<file path="config.mk">
export PLATFORM = ihp-sg13g2
export DESIGN_NAME = matrix_keyscan_encoder_flat
export DESIGN_NICKNAME = d
export VERILOG_FILES = /design/src/rtl/matrix_keyscan_encoder_if.sv /design/src/rtl/matrix_keyscan_encoder.sv /design/src/flat_wrapper.sv
export SDC_FILE = /design/constraint.sdc
export NUM_CORES = 1
export LEC_CHECK = 0
export BUFFER_PORTS_ARGS = -buffer_cell sg13g2_buf_2
export CORE_ASPECT_RATIO = 0.5
export CORE_MARGIN = 20
export CORE_UTILIZATION = 45
export CTS_BUF_LIST = sg13g2_buf_8
export DETAILED_ROUTE_END_ITERATION = 10
export PLACE_DENSITY = 0.66
export SKIP_CTS_REPAIR_TIMING = 1
export SLEW_MARGIN = 20
export SYNTH_ARGS = -nofsm -noshare
export SYNTH_HDL_FRONTEND = slang
export SYNTH_SLANG_ARGS = --single-unit
</file>
<file path="constraint.sdc">
create_clock -name clk_3p33MHz -period 1.8 [get_ports clk_3p33MHz]
set_clock_uncertainty 0.1 [all_clocks]
set_input_delay 0.36 -clock clk_3p33MHz [delete_from_list [all_inputs] [get_ports clk_3p33MHz]]
set_output_delay 0.36 -clock clk_3p33MHz [all_outputs]
set_load 0.005 [all_outputs]
</file>
<file path="src/rtl/matrix_keyscan_encoder_if.sv">
// rtl/matrix_keyscan_encoder_if.sv - keypad pins and debounced key event outputs of the matrix scanner
interface matrix_keyscan_encoder_if #(
    parameter int ROWS   = 4,
    parameter int COLS   = 3,
    parameter int CODE_W = 4
);
    logic [ROWS-1:0]   keypad_row;
    logic [COLS-1:0]   keypad_col;
    logic [CODE_W-1:0] key_code;
    logic              key_valid;
    logic              key_press;
    logic              key_release;
    logic              multi_key;

    modport master (
        input  keypad_row,
        output keypad_col, key_code, key_valid, key_press, key_release, multi_key
    );

    modport slave (
        output keypad_row,
        input  keypad_col, key_code, key_valid, key_press, key_release, multi_key
    );
endinterface

</file>
<file path="src/rtl/matrix_keyscan_encoder.sv">
// rtl/matrix_keyscan_encoder.sv - ROWSxCOLS keypad scanner, frame debouncer and single-key encoder
// Optional auto-repeat of key_press is built when KEYSCAN_AUTOREPEAT_EN is defined.
module matrix_keyscan_encoder #(
    parameter int ROWS         = 4,
    parameter int COLS         = 3,
    parameter int SCAN_DIV     = 3333,
    parameter int DEBOUNCE     = 4,
    parameter int CODE_W       = 4,
    parameter int REPEAT_DELAY = 16,
    parameter int REPEAT_RATE  = 4
) (
    input logic                      clk_3p33MHz,
    input logic                      rst,
    matrix_keyscan_encoder_if.master kp
);
    localparam int N  = ROWS * COLS;
    localparam int DW = $clog2(SCAN_DIV);
    localparam int CW = (COLS > 1) ? $clog2(COLS) : 1;
    localparam int SW = $clog2(DEBOUNCE + 1);

    if ((2 ** CODE_W) <= N) begin : g_code_w_check
        $error("CODE_W cannot encode every key of the matrix");
    end
    if (SCAN_DIV < 2 || DEBOUNCE < 1 || REPEAT_DELAY < 1 || REPEAT_RATE < 1) begin : g_param_check
        $error("matrix_keyscan_encoder parameter out of range");
    end

    logic [DW-1:0]     dwell_cnt;
    logic [CW-1:0]     col_idx;
    logic [COLS-1:0]   col_sel;
    logic [N-1:0]      frame_cur;
    logic [N-1:0]      frame_new;
    logic [N-1:0]      frame_prev;
    logic [SW-1:0]     stable_cnt;
    logic [SW-1:0]     stable_next;
    logic              accept_pend;
    logic              sample;
    logic              frame_done;
    logic [1:0]        pop_sat;
    logic [CODE_W-1:0] hit_code;
    logic [CODE_W-1:0] new_code;
    logic              new_valid;
    logic              new_multi;
    logic              code_change;
    logic              rep_fire;
    logic [CODE_W-1:0] key_code_q;
    logic              key_valid_q;
    logic              key_press_q;
    logic              key_release_q;
    logic              multi_key_q;

    assign sample     = (dwell_cnt == DW'(SCAN_DIV - 1));
    assign frame_done = sample && (col_idx == CW'(COLS - 1));

    always_comb begin
        col_sel = '0;
        for (int c = 0; c < COLS; c++) begin
            col_sel[c] = (col_idx == CW'(c));
        end
    end

    // Frame bit r*COLS+c holds the closure of row r on column c.
    always_comb begin
        frame_new = frame_cur;
        for (int r = 0; r < ROWS; r++) begin
            for (int c = 0; c < COLS; c++) begin
                if (col_idx == CW'(c)) begin
                    frame_new[r*COLS + c] = ~kp.keypad_row[r];
                end
            end
        end
    end

    always_comb begin
        stable_next = SW'(1);
        if (frame_new == frame_prev) begin
            stable_next = (stable_cnt == SW'(DEBOUNCE)) ? stable_cnt : stable_cnt + 1'b1;
        end
    end

    always_ff @(posedge clk_3p33MHz) begin
        if (rst) begin
            dwell_cnt   <= '0;
            col_idx     <= '0;
            frame_cur   <= '0;
            frame_prev  <= '0;
            stable_cnt  <= '0;
            accept_pend <= 1'b0;
        end else begin
            accept_pend <= 1'b0;
            if (sample) begin
                dwell_cnt <= '0;
                frame_cur <= frame_new;
                if (frame_done) begin
                    col_idx     <= '0;
                    frame_prev  <= frame_new;
                    stable_cnt  <= stable_next;
                    accept_pend <= (stable_next == SW'(DEBOUNCE));
                end else begin
                    col_idx <= col_idx + 1'b1;
                end
            end else begin
                dwell_cnt <= dwell_cnt + 1'b1;
            end
        end
    end

    // frame_prev holds the accepted frame for the whole cycle accept_pend is high.
    always_comb begin
        pop_sat  = 2'd0;
        hit_code = '0;
        for (int i = 0; i < N; i++) begin
            if (frame_prev[i]) begin
                hit_code = CODE_W'(i + 1);
                if (pop_sat != 2'd2) begin
                    pop_sat = pop_sat + 2'd1;
                end
            end
        end
        new_valid = (pop_sat == 2'd1);
        new_multi = (pop_sat == 2'd2);
        new_code  = new_valid ? hit_code : '0;
    end

    assign code_change = (new_code != key_code_q);

`ifdef KEYSCAN_AUTOREPEAT_EN
    localparam int RW = 16;
    logic [RW-1:0] rep_cnt;
    logic          rep_first;
    logic          same_key;
    logic [RW-1:0] rep_target;

    assign same_key   = new_valid && key_valid_q && !code_change;
    assign rep_target = rep_first ? RW'(REPEAT_DELAY) : RW'(REPEAT_RATE);
    assign rep_fire   = accept_pend && same_key && ((rep_cnt + 1'b1) >= rep_target);

    always_ff @(posedge clk_3p33MHz) begin
        if (rst) begin
            rep_cnt   <= '0;
            rep_first <= 1'b1;
        end else if (accept_pend) begin
            if (!same_key) begin
                rep_cnt   <= '0;
                rep_first <= 1'b1;
            end else if (rep_fire) begin
                rep_cnt   <= '0;
                rep_first <= 1'b0;
            end else begin
                rep_cnt <= rep_cnt + 1'b1;
            end
        end
    end
`else
    assign rep_fire = 1'b0;
`endif

    always_ff @(posedge clk_3p33MHz) begin
        if (rst) begin
            key_code_q    <= '0;
            key_valid_q   <= 1'b0;
            multi_key_q   <= 1'b0;
            key_press_q   <= 1'b0;
            key_release_q <= 1'b0;
        end else begin
            key_press_q   <= 1'b0;
            key_release_q <= 1'b0;
            if (accept_pend) begin
                key_code_q    <= new_code;
                key_valid_q   <= new_valid;
                multi_key_q   <= new_multi;
                key_press_q   <= new_valid && (code_change || rep_fire);
                key_release_q <= key_valid_q && code_change;
            end
        end
    end

    assign kp.keypad_col  = col_sel;
    assign kp.key_code    = key_code_q;
    assign kp.key_valid   = key_valid_q;
    assign kp.key_press   = key_press_q;
    assign kp.key_release = key_release_q;
    assign kp.multi_key   = multi_key_q;
endmodule

</file>
<file path="src/flat_wrapper.sv">
// flat-port wrapper written by rule: the top's interface ports become plain ports
module matrix_keyscan_encoder_flat 
#(
    parameter int ROWS         = 4,
    parameter int COLS         = 3,
    parameter int SCAN_DIV     = 3333,
    parameter int DEBOUNCE     = 4,
    parameter int CODE_W       = 4,
    parameter int REPEAT_DELAY = 16,
    parameter int REPEAT_RATE  = 4
)
  (clk_3p33MHz, rst, kp_keypad_row, kp_keypad_col, kp_key_code, kp_key_valid, kp_key_press, kp_key_release, kp_multi_key);
  matrix_keyscan_encoder_if #(.ROWS(ROWS), .COLS(COLS), .CODE_W(CODE_W)) kp_i ();
  input logic clk_3p33MHz;
  input logic rst;
  input wire logic [$bits(kp_i.keypad_row)-1:0] kp_keypad_row;
  output wire logic [$bits(kp_i.keypad_col)-1:0] kp_keypad_col;
  output wire logic [$bits(kp_i.key_code)-1:0] kp_key_code;
  output wire logic [$bits(kp_i.key_valid)-1:0] kp_key_valid;
  output wire logic [$bits(kp_i.key_press)-1:0] kp_key_press;
  output wire logic [$bits(kp_i.key_release)-1:0] kp_key_release;
  output wire logic [$bits(kp_i.multi_key)-1:0] kp_multi_key;
  assign kp_i.keypad_row = kp_keypad_row;
  assign kp_keypad_col = kp_i.keypad_col;
  assign kp_key_code = kp_i.key_code;
  assign kp_key_valid = kp_i.key_valid;
  assign kp_key_press = kp_i.key_press;
  assign kp_key_release = kp_i.key_release;
  assign kp_multi_key = kp_i.multi_key;
  matrix_keyscan_encoder #(.ROWS(ROWS), .COLS(COLS), .SCAN_DIV(SCAN_DIV), .DEBOUNCE(DEBOUNCE), .CODE_W(CODE_W), .REPEAT_DELAY(REPEAT_DELAY), .REPEAT_RATE(REPEAT_RATE)) u_core (.clk_3p33MHz(clk_3p33MHz), .rst(rst), .kp(kp_i));
endmodule
</file>
* Word-level counts from Yosys, hierarchy flattened *
Cells that the tools add are included.

storage, ports and cells
  flip-flop bits (word level) = 50
  input port bits = 6
  output and inout bits = 11
  logic and storage cells = 111

cells by class
  $add $sub $neg = 14
  eq/ne operators = 20
  multiplexer cells = 51
  bitwise logic cells = 7
  reduce and logical (&&, ||, !) cells = 8

operators with widths
  kind                                                    count
  two-way mux 2 bit                                       25
  two-way mux 4 bit                                       6
  adder 2 x 1 -> 2 bit (second input constant)            11
  inequality test 2 bit (second input constant)           10
  two-way mux 3 bit                                       6
  two-way mux 1 bit                                       14
  adder 12 x 1 -> 12 bit (second input constant)          1
  == test 12 bit                                          1
  == test 12 bit (second input constant)                  1
  NOT 1 bit                                               7
  == test 3 bit (second input constant)                   2
  == test 2 x 1 -> 1 bit (second input constant)          2
  == test 2 bit (second input constant)                   2
  inequality test 4 bit                                   1
  OR reduction 2 bit                                      2
  adder 3 x 1 -> 3 bit (second input constant)            1
  logical AND 1 bit                                       3
  OR reduction 3 bit                                      1
  adder 1 x 1 -> 2 bit (second input constant)            1
  logical NOT 2 bit                                       1
  inequality test 1 x 2 -> 1 bit (second input constant)  1
  AND reduction 2 bit                                     1

* Logic depth before layout (Yosys ltp) *
Gate-level depths: netlist of the first run.

  depth after elaboration = 38
  mapped depth = 12
  mapped depth without buffers = 10

* Worst setup path before layout of the first run *
Ideal clock, no wire load.

  path type = reg2reg
  start = register u_core.frame_prev[4]
  end = register u_core.key_press_q (netlist: u_core.kp.key_press)
  library setup time = 0.136 ns
  data arrival time = 1.615 ns
  setup slack = -0.051 ns
  stages on the path, launching flop included = 12
  buffers on the path = 1
  period minus slack after synthesis = 1.851 ns
  cells stage by stage = dfrbpq_1 -> buf_16 -> or4_1 -> o21ai_1 -> nor2_1 -> a221oi_1 -> nor2_1 -> or3_1 -> a22oi_1 -> xnor2_1 -> nor3_2 -> nor4_2

on the way
  word-level cells in the longest chain between the ends = 26
  elaborated cells on any way between the ends = 41
  classes of those cells = 7 x add/sub; 9 x eq/ne; 24 x mux; 1 x reduce/logical

ends and longest elaborated chain
  item                                                           RTL line                                                      source
  start, declared                                                matrix_keyscan_encoder.sv:33                                  logic [N-1:0] frame_prev;
  start signal, assigned                                         matrix_keyscan_encoder.sv:96                                  frame_prev <= frame_new;
  two-way mux 2 bit                                              matrix_keyscan_encoder.sv:113                                 if (frame_prev[i]) begin
  adder 2 x 1 -> 2 bit or inequality test 2 bit (tied branches)  matrix_keyscan_encoder.sv:116, matrix_keyscan_encoder.sv:115
  two-way mux 2 bit                                              matrix_keyscan_encoder.sv:115                                 if (pop_sat != 2'd2) begin
  two-way mux 2 bit                                              matrix_keyscan_encoder.sv:113
  adder 2 x 1 -> 2 bit or inequality test 2 bit (tied branches)  matrix_keyscan_encoder.sv:116, matrix_keyscan_encoder.sv:115
  two-way mux 2 bit                                              matrix_keyscan_encoder.sv:115
  two-way mux 2 bit                                              matrix_keyscan_encoder.sv:113
  adder 2 x 1 -> 2 bit or inequality test 2 bit (tied branches)  matrix_keyscan_encoder.sv:116, matrix_keyscan_encoder.sv:115
  (+10 left out)                                                 n/a
  two-way mux 2 bit                                              matrix_keyscan_encoder.sv:113
  adder 2 x 1 -> 2 bit or inequality test 2 bit (tied branches)  matrix_keyscan_encoder.sv:116, matrix_keyscan_encoder.sv:115
  two-way mux 2 bit                                              matrix_keyscan_encoder.sv:115
  two-way mux 2 bit                                              matrix_keyscan_encoder.sv:113
  == test 2 x 1 -> 1 bit                                         matrix_keyscan_encoder.sv:120                                 new_valid = (pop_sat == 2'd1);
  two-way mux 4 bit                                              matrix_keyscan_encoder.sv:122                                 new_code = new_valid ? hit_code : '0;
  inequality test 4 bit                                          matrix_keyscan_encoder.sv:125                                 assign code_change = (new_code != key_code_q);
  logical AND 1 bit (*)                                          matrix_keyscan_encoder.sv:172                                 key_press_q <= new_valid && (code_change || rep_fire);
  end signal, assigned                                           matrix_keyscan_encoder.sv:172
  end, declared                                                  matrix_keyscan_encoder.sv:48                                  logic key_press_q;

Mark *: on every way between the ends. The rest lies on a longest branch, timed or not.
A chain may end at the register's enable or synchronous reset.

* Worst setup path in the final report of the first run *
  start = register u_core.frame_prev[3]
  end = register u_core.key_release_q (netlist: u_core.kp.key_release)

on the way
  word-level cells in the longest chain between the ends = 29
  elaborated cells on any way between the ends = 46
  classes of those cells = 8 x add/sub; 10 x eq/ne; 27 x mux; 1 x reduce/logical

ends and longest elaborated chain
  item                                                           RTL line                                                      source
  two-way mux 2 bit                                              matrix_keyscan_encoder.sv:113
  adder 2 x 1 -> 2 bit or inequality test 2 bit (tied branches)  matrix_keyscan_encoder.sv:116, matrix_keyscan_encoder.sv:115
  two-way mux 2 bit                                              matrix_keyscan_encoder.sv:115
  two-way mux 2 bit                                              matrix_keyscan_encoder.sv:113
  adder 2 x 1 -> 2 bit or inequality test 2 bit (tied branches)  matrix_keyscan_encoder.sv:116, matrix_keyscan_encoder.sv:115
  two-way mux 2 bit                                              matrix_keyscan_encoder.sv:115
  two-way mux 2 bit                                              matrix_keyscan_encoder.sv:113
  adder 2 x 1 -> 2 bit or inequality test 2 bit (tied branches)  matrix_keyscan_encoder.sv:116, matrix_keyscan_encoder.sv:115
  (+13 left out)                                                 n/a
  two-way mux 2 bit                                              matrix_keyscan_encoder.sv:113
  adder 2 x 1 -> 2 bit or inequality test 2 bit (tied branches)  matrix_keyscan_encoder.sv:116, matrix_keyscan_encoder.sv:115
  two-way mux 2 bit                                              matrix_keyscan_encoder.sv:115
  two-way mux 2 bit                                              matrix_keyscan_encoder.sv:113
  == test 2 x 1 -> 1 bit                                         matrix_keyscan_encoder.sv:120
  two-way mux 4 bit (*)                                          matrix_keyscan_encoder.sv:122
  inequality test 4 bit (*)                                      matrix_keyscan_encoder.sv:125
  logical AND 1 bit (*)                                          matrix_keyscan_encoder.sv:173                                 key_release_q <= key_valid_q && code_change;
  end signal, assigned                                           matrix_keyscan_encoder.sv:173
  end, declared                                                  matrix_keyscan_encoder.sv:49                                  logic key_release_q;

Marked as above.

==> impl_metrics.csv, run 1 <==
group,metric,value,unit
power_and_ir_drop,power,2.082,mW
synth,syn_area,5452,sq um
drt,via_count,2920,
floorplanning,n_tap_cell,0,
placement,post-dp-hpwl,7991,um
worst_setup_path,crit_slowest_cell,"dfrbpq_2",
power_and_ir_drop,power.leakage,307.0,nW
power_and_ir_drop,combinationalPowerShare,2.0,%
synth,ys_ff_latch,46,
layout,finish.utilization,60.50,%
sta,rsz0062_at_grt,"true",
worst_setup_path,crit_path_start,"u_core.frame_prev[3]",
worst_setup_path,required,1.75,ns
grt,grt_pass1_vias,2845,
power_and_ir_drop,switching_share,14.45,%
layout,num-nets-final,523,
drt,detail_route.drc_violations,0,
sta,period_share,110.1,%
power_and_ir_drop,power_density,309.0,nW/um^2
cts,cts_inserted_buffers,9,
worst_setup_path,r2r-start,"u_core.frame_prev[3]",
floorplanning,pin_count,17,
hold_path,min_from,"u_core.frame_cur[9]",
placement,io_buffers,16,
worst_setup_path,arrival,1.93,ns
sta,finalHoldViolations,0,
layout,multi_input_area,2954,sq um
worst_setup_path,reg2reg_to,"u_core.kp.key_release",
synth,yosys_most_used_dff,"dfrbpq_1",
cts,clock_sinks,46,
synth,synth.avg_cell_area,14.24,sq um
layout,antenna_cells,0,
drt,routed_via_density,5.594,
layout,final_common_cell,"buf_1",
drt,routed_wirelength,10520,um
run,cap_violations,0,
drt,wl_per_cell,20.15,um
hold_path,hold_class,"reg -> reg",
worst_setup_path,startpoint_type,"flop",
cts,ctsHtreeMaxLevel,3,
synth,synthTopCellsByArea,"dfrbpq_1, a21oi_1, nor2_1",
hold_path,hold_depth,2,
cts,tritoncts,"done",
grt,overflow,0,
placement,place_ws,-0.1180,ns
worst_setup_path,cp_max_fo,7,
synth,ys_warn_count,1,
drt,drtAntennaViolNets,0,
layout,drive_above_1_share,12.84,%
worst_setup_path,worst-r2r-cell-count,14,
sta,finalCriticalPeriod,1.982,ns
synth,ys_seq_area_share,41.33,%
power_and_ir_drop,pwr-share-clk,31.1,%
synth,synthDistinctLibCells,35,
synth,synth_top_area_cell,"dfrbpq_1",
worst_setup_path,crit_buf_inv,4,
cts,clk_pin_slew,0.03,ns
cts,cts_buffer_depth,2,
grt,antenna_found_initial,0,
sta,fin_hold_ws,0.2022,ns
layout,mostFrequentLayoutCells,"buf_1, nor2_1, tiehi",
grt,grt_max_degree,9,
power_and_ir_drop,power_frac_seq,66.9,%
sta,maxSlewViolCount,0,
floorplanning,fp.dieW,195.7,um
drt,drt_iter0_markers,180,
synth,yosysTopAreaCellShare,41.33,%
sta,relSlewSlack,90.54,%
power_and_ir_drop,ir_drop,4.447,mV
synth,syn_inst,383,
floorplanning,start_util,48.97,%
layout,syn_to_final_growth,23.56,%
floorplanning,die_area,23060,sq um
worst_setup_path,cp_slowest_stage_delay,0.22,ns
layout,n_fill_cell,603,
worst_setup_path,path_delay_family,"simple AND/OR/NAND/NOR gates",
worst_setup_path,path_cells,"buf_1, or4_1, buf_1, buf_1, nor3_1, nor3_1, a21oi_2, or3_2, a221oi_1, buf_2, a22oi_1, xnor2_1, nor3_2, nor3_1",
run_status,status,"complete, but fails checks",
drt,dr.pass1.iters,4,
cts,cts_root_buffer,"buf_8",
cts,clock_latency,0.17,ns
sta,fanout_violations,0,
sta,max_freq,504.5,MHz
sta,layout_setup_ws,-0.1821,ns
layout,register_area,2263,sq um
power_and_ir_drop,switching_power,300.8,uW
floorplanning,rows,19,
sta,setup_viol,6,
hold_path,min_to,"u_core.frame_cur[9]",
worst_setup_path,end_kind,"flop",
run_status,violations,"setup timing",
power_and_ir_drop,internal_power,1.781,mW
placement,gp_congestion,0.4767,
sta,max_slew.worst_pin.slew,0.2371,ns
grt,grt_pass1_wl,16500,um
grt,track_usage,5.982,%
worst_setup_path,criticalPathCategory,"reg -> reg",
layout,final_cell_count_no_fill,522,
placement,dp.cells,492,
worst_setup_path,reg2reg_setup_slack,-0.18,ns
floorplanning,die_h,117.8,um
floorplanning,coreArea,11140,sq um
[worst max-delay path by stage]
stage / endpoint / slack, ns / cells after the start
floorplan: u_core.kp.key_press / -0.03 / 11
global placement: u_core.kp.key_press / -0.09 / 12
detailed placement: u_core.kp.key_release / -0.12 / 12
CTS: u_core.kp.key_press / -0.14 / 12
global route: u_core.kp.key_release / -0.29 / 14
finish: u_core.kp.key_release / -0.18 / 14
[cell families (layout without fill, tap and decap cells)]
group	Yosys count	count (layout)	synth area share, %
xor gates and xnor gates	28	28	7.454
AOI/OAI and AO/OA	82	82	14.91
DFF	46	46	41.33
other	1	46	0.1331
buffers and inverters	44	138	6.290
muxes	1	1	0.3328
and+or+nand+nor	181	181	29.55
[registers in the layout, indices dropped and copies added (netlist names)]
register,count
u_core.dwell_cnt,12
u_core.frame_prev,12
u_core.frame_cur,8
u_core.kp.key_code,4
u_core.stable_cnt,3
u_core.col_idx,2
u_core.accept_pend,1
u_core.kp.key_press,1
u_core.kp.key_release,1
u_core.kp.key_valid,1
u_core.kp.multi_key,1
[through the flow]
step           instance area, sq um  TNS [ns]
3_3_place_gp                   6240   -0.3160
5_1_grt                        6737    -1.733
2_1_floorplan                  5790  -0.04501
6_report                       6737   -0.8287
4_1_cts                        6490   -0.5738
3_5_place_dp                   6240   -0.4499
[power by group through the flow]
stage / Sequential, mW / Clock (mW) / Combinational, mW
6_report: 1.39 / 0.647 / 0.0413
5_1_grt: 1.39 / 0.697 / 0.0474
4_1_cts: 1.39 / 0.658 / 0.0403
3_5_place_dp: 1.41 / 0 / 0.0400
3_3_place_gp: 1.41 / 0 / 0.0394
2_1_floorplan: 1.41 / 0 / 0.0269
[area by class of cell]
cell class / instances / share of cell area (%)
Multi-Input combinational cell: 292 / 43.85
Sequential cell: 46 / 33.58
Timing Repair Buffer: 97 / 11.88
Tie cell: 46 / 4.956
Clock buffer: 9 / 3.151
Inverter: 25 / 2.020
Clock inverter: 7 / 0.5656
[tightest hold or removal path, cell delays in order, from the launching register on]
cell	delay, ns
dfrbpq_1	0.18
nand2_1	0.03
a21oi_1	0.05
[cells in the mapped netlist (3+ instances only)]
master and count:
buf_2 4, nand4_1 7, buf_1 12, nand2_1 38, a22oi_1 3, nand3_1 9
a221oi_1 9, xnor2_1 19, and2_1 10, inv_1 25, o21ai_1 23, a21oi_1 43
a21o_1 4, nand2b_1 9, nor2_1 52, or4_1 4, nor3_1 19, dfrbpq_1 46
or2_1 5, nor4_1 10, xor2_1 9, nor2b_1 5
[layer usage]
layer   wire length, um  vias up  part of all wire [%]  track usage (%)
Metal1                -     1579                     -                -
Metal2             5567     1262                    53            14.69
Metal3             4550       79                    43            9.825
Metal4              398        0                   3.8                0
Metal5                0        -                     0                0
Power figures use the tool's default switching activity.
==> inputs of run 2 (changes only) <==
PLACE_DENSITY = 0.67   (was 0.66)
==> run 2 against run 1 <==
Against the previous run: the flow still finishes with violations (setup timing); non-clock buffer count decreased by 10; setup slack got worse by 0.036 ns; hold slack better by 0.0042 ns; total power decreased by 0.23%; critical path depth down 3; cell count down 1.9%; sequential power is essentially flat; maximum frequency is 1.8% lower; die area stayed put; critical path type unchanged.
==> impl_metrics.csv, run 2 (synthesis gave the netlist of run 1 again) <==
group,metric,value,unit
drt,dr.pass1.iters,4,
sta,rsz0062_at_grt,"true",
layout,biggestRegsByFlops,"u_core.dwell_cnt (12), u_core.frame_prev (12), u_core.frame_cur (8)",
power_and_ir_drop,combinationalPowerShare,2.0,%
worst_setup_path,cp_slowest_stage_delay,0.23,ns
placement,place_ws,-0.1244,ns
worst_setup_path,crit_slowest_cell,"or4_1",
grt,grt_max_degree,9,
layout,num-nets-final,513,
power_and_ir_drop,power.leakage,307.4,nW
worst_setup_path,startpoint_type,"flop",
run_status,status,"complete, but fails checks",
power_and_ir_drop,power_frac_seq,67.1,%
run_status,violations,"setup timing",
drt,routed_via_density,5.658,
sta,fanout_violations,0,
hold_path,min_to,"u_core.frame_cur[9]",
placement,io_buffers,16,
drt,drtAntennaViolNets,0,
sta,period_share,112.1,%
cts,clk_pin_slew,0.03,ns
grt,grt_pass1_vias,2925,
worst_setup_path,crit_buf_inv,1,
worst_setup_path,cp_max_fo,7,
drt,drt_iter0_markers,115,
hold_path,hold_depth,2,
sta,max_slew.worst_pin.slew,0.2574,ns
drt,routed-wl-metal4,183,um
worst_setup_path,arrival,1.97,ns
hold_path,hold_class,"reg -> reg",
grt,grt_pass1_wl,16600,um
worst_setup_path,criticalPathCategory,"reg -> reg",
cts,clock_latency,0.17,ns
cts,ctsHtreeMaxLevel,3,
cts,cts_inserted_buffers,9,
power_and_ir_drop,switching_power,295.8,uW
floorplanning,pin_count,17,
sta,fin_hold_ws,0.2065,ns
grt,overflow,0,
worst_setup_path,worst-r2r-cell-count,11,
worst_setup_path,reg2reg_to,"u_core.kp.key_release",
worst_setup_path,reg2reg_setup_slack,-0.22,ns
power_and_ir_drop,pwr-share-clk,30.8,%
power_and_ir_drop,internal_power,1.781,mW
sta,tns,-0.9267,ns
drt,detail_route.drc_violations,0,
floorplanning,rows,19,
layout,mostFrequentLayoutCells,"buf_1, nor2_1, tiehi",
floorplanning,die_h,117.8,um
worst_setup_path,path_cells,"or4_1, o21ai_1, nor2_2, a221oi_1, buf_2, nor4_2, a221oi_1, a22oi_1, xnor2_1, nor3_2, nor3_2",
drt,via_count,2897,
sta,max_freq,495.5,MHz
sta,maxSlewViolCount,0,
floorplanning,fp.dieW,195.7,um
worst_setup_path,end_kind,"flop",
cts,cts_root_buffer,"buf_8",
layout,antenna_cells,0,
layout,finish.utilization,59.12,%
power_and_ir_drop,ir_drop,4.032,mV
drt,wl_per_cell,19.67,um
drt,top_layer,"Metal4",
power_and_ir_drop,switching_share,14.24,%
worst_setup_path,r2r-start,"u_core.frame_prev[4]",
sta,relSlewSlack,89.73,%
grt,track_usage,5.978,%
worst_setup_path,required,1.75,ns
cts,tritoncts,"done",
drt,wl_metal2,5336,um
drt,route.metal3.wl,4549,um
grt,antenna_found_initial,0,
worst_setup_path,path_delay_family,"compound AO/OA/AOI/OAI gates",
layout,final_common_cell,"buf_1",
sta,finalHoldViolations,0,
cts,cts_buffer_depth,2,
layout,syn_to_final_growth,20.73,%
floorplanning,n_tap_cell,0,
hold_path,min_from,"u_core.frame_cur[9]",
sta,finalCriticalPeriod,2.018,ns
floorplanning,die_area,23060,sq um
cts,clock_sinks,46,
placement,gp_congestion,0.4778,
run,cap_violations,0,
drt,routed_wirelength,10070,um
sta,layout_setup_ws,-0.2183,ns
sta,setup_viol,8,
layout,drive_above_1_share,11.13,%
floorplanning,start_util,48.97,%
floorplanning,coreArea,11140,sq um
power_and_ir_drop,power_density,315.5,nW/um^2
placement,post-dp-hpwl,7935,um
run 2: metrics by stage:
step,area [sq um],instances,total power [mW]
after floorplan,5790,428,1.432
after global placement,6189,488,1.445
after detailed placement,6189,488,1.446
after CTS,6439,504,2.093
after global routing,6583,512,2.141
final,6583,512,2.077
run 2: cell type report:
cell class / count / area (sq um)
Timing Repair Buffer: 87 / 696.7
Clock buffer: 9 / 212.3
Multi-Input combinational cell: 292 / 2901
Fill cell: 649 / 4552
Inverter: 25 / 136.1
Clock inverter: 7 / 38.10
Tie cell: 46 / 333.8
Sequential cell: 46 / 2264
run 2: metal layers:
| layer | vias up | track usage [%] |
|---|---|---|
| Metal1 | 1557 | - |
| Metal2 | 1305 | 14.49 |
| Metal3 | 35 | 9.855 |
| Metal4 | 0 | 0.1373 |
| Metal5 | - | 0 |
run 2: worst max-delay path by stage:
stage                                 end            startpoint  depth (start not counted)
finish              u_core.kp.key_release  u_core.frame_prev[4]                         11
global route          u_core.kp.key_press  u_core.frame_prev[4]                         11
CTS                   u_core.kp.key_press  u_core.frame_prev[2]                         11
detailed placement    u_core.kp.key_press  u_core.frame_prev[3]                         11
global placement      u_core.kp.key_press  u_core.frame_prev[2]                         11
floorplan             u_core.kp.key_press  u_core.frame_prev[4]                         11
run 2: power groups by stage:
stage | clock network (mW) | registers, mW | logic, mW
floorplan | 0 | 1.41 | 0.0269
global placement | 0 | 1.41 | 0.0398
detailed placement | 0 | 1.41 | 0.0404
CTS | 0.659 | 1.39 | 0.0409
global route | 0.700 | 1.39 | 0.0483
finish | 0.641 | 1.39 | 0.0425
run 2: tightest hold or removal path: stages (launching register included):
cell,delay [ns]
dfrbpq_1,0.18
nand2_1,0.04
a21oi_1,0.06
==> inputs of run 3 (changes only) <==
SLEW_MARGIN = not set   (was 20)
TNS_END_PERCENT = 10   (was not set)
==> run 3 against run 2 <==
Against the previous run: the flow still finishes with violations (setup timing); non-clock buffer count is 5 lower; final area shrank 1.2%; global-route usage increased by 0.11 points; hold slack improved by 0.0042 ns; critical path depth increased by 2; first-iteration DRC count rose by 28%.
==> impl_metrics.csv, run 3 (synthesis gave the netlist of run 1 again) <==
group,metric,value,unit
layout,n_fill_cell,634,
power_and_ir_drop,power,2.064,mW
worst_setup_path,criticalPathCategory,"reg -> reg",
layout,multi_input_area,2885,sq um
drt,detail_route.drc_violations,0,
worst_setup_path,cp_max_fo,8,
grt,overflow,0,
floorplanning,start_util,48.97,%
cts,tritoncts,"done",
cts,cts_root_buffer,"buf_8",
sta,maxSlewViolCount,0,
run_status,violations,"setup timing",
worst_setup_path,path_cells,"buf_8, nor2b_1, o21ai_1, a21o_1, buf_8, a21o_1, nand4_1, a221oi_1, buf_2, a22oi_1, xnor2_1, nor3_2, nor4_2",
cts,cts_buffer_depth,2,
drt,dr.pass1.iters,4,
cts,clk_pin_slew,0.03,ns
cts,cts_inserted_buffers,9,
hold_path,hold_class,"reg -> reg",
drt,drtAntennaViolNets,0,
drt,routed_via_density,5.699,
sta,setup_viol,8,
sta,relSlewSlack,90.27,%
layout,register_area,2257,sq um
grt,antenna_found_initial,0,
worst_setup_path,required,1.75,ns
placement,post-dp-hpwl,8025,um
sta,rsz0062_at_grt,"true",
power_and_ir_drop,power.leakage,315.0,nW
sta,max_slew.worst_pin.slew,0.2440,ns
worst_setup_path,crit_slowest_cell,"dfrbpq_1",
power_and_ir_drop,ir_drop,3.780,mV
layout,syn_to_final_growth,19.33,%
cts,clock_latency,0.17,ns
layout,antenna_cells,0,
floorplanning,pin_count,17,
floorplanning,n_tap_cell,0,
drt,routed_wirelength,10160,um
layout,finish.utilization,58.43,%
sta,finalCriticalPeriod,1.955,ns
drt,via_count,2861,
sta,finalHoldViolations,0,
sta,layout_setup_ws,-0.1546,ns
power_and_ir_drop,power_density,317.2,nW/um^2
floorplanning,die_area,23060,sq um
grt,grt_pass1_wl,16980,um
sta,period_share,108.6,%
floorplanning,rows,19,
run_status,status,"complete, but fails checks",
floorplanning,fp.dieW,195.7,um
layout,mostFrequentLayoutCells,"buf_1, nor2_1, tiehi",
layout,drive_above_1_share,9.960,%
cts,clock_sinks,46,
layout,final_common_cell,"buf_1",
layout,num-nets-final,508,
drt,wl_per_cell,20.24,um
layout,biggestRegsByFlops,"u_core.dwell_cnt (12), u_core.frame_prev (12), u_core.frame_cur (8)",
grt,grt_max_degree,9,
floorplanning,die_h,117.8,um
drt,drt_iter0_markers,147,
grt,grt_pass1_vias,2914,
placement,gp_congestion,0.4734,
sta,max_freq,511.6,MHz
worst_setup_path,arrival,1.91,ns
worst_setup_path,end_kind,"flop",
sta,fanout_violations,0,
grt,track_usage,6.084,%
worst_setup_path,startpoint_type,"flop",
floorplanning,coreArea,11140,sq um
cts,ctsHtreeMaxLevel,3,
placement,io_buffers,16,
run,cap_violations,0,
worst_setup_path,cp_slowest_stage_delay,0.19,ns
run 3: worst paths after layout:
| kind | from | to | slack, ns | cells after the start |
|---|---|---|---|---|
| worst min-delay path | u_core.kp.multi_key | u_core.kp.multi_key | 0.21 | 2 |
| worst min register to register | u_core.kp.multi_key | u_core.kp.multi_key | 0.21 | 2 |
| worst max-delay path | u_core.frame_prev[1] | u_core.kp.key_press | -0.15 | 13 |
| worst max register to register | u_core.frame_prev[1] | u_core.kp.key_press | -0.15 | 13 |
run 3: layout make-up:
type | count | share of cell area [%]
inverters | 25 | 2.091
clock inverters | 2 | 0.1673
tie cells | 46 | 5.131
clock buffers | 9 | 3.263
multi-input cells | 292 | 44.34
repair buffers | 82 | 10.32
flip-flops and latches | 46 | 34.69
run 3: where the power goes:
part	internal, mW	switching (mW)
Sequential	1.39	0.00352
Clock	0.371	0.257
Combinational	0.0116	0.0307
Total	1.77	0.291
run 3: through the flow:
step	setup slack, ns	setup TNS [ns]	area (sq um)	instances	hold slack (ns)
finish	-0.1546	-0.7289	6506	502	0.2107
global placement	-0.09944	-0.3348	6223	489	0.1918
CTS	-0.1518	-0.7533	6447	500	0.2048
floorplan	-0.05055	-0.08431	5779	428	0.1765
global route	-0.3053	-1.852	6506	502	0.2206
detailed placement	-0.1307	-0.6462	6223	489	0.1949
run 3: worst max-delay path: cells and delay by family (launching register included):
kind / cells / cell delay (ns)
buffers and inverters: 3 / 0.31
flip-flops: 1 / 0.19
AO/OA/AOI/OAI: 5 / 0.72
AND/OR/NAND/NOR: 4 / 0.38
XOR/XNOR: 1 / 0.13
run 3: layer usage:
metal,vias up,wire (um),track usage [%]
Metal1,1541,-,-
Metal2,1277,5545,15.39
Metal3,43,4479,9.648
Metal4,0,136,0
Metal5,-,0,0
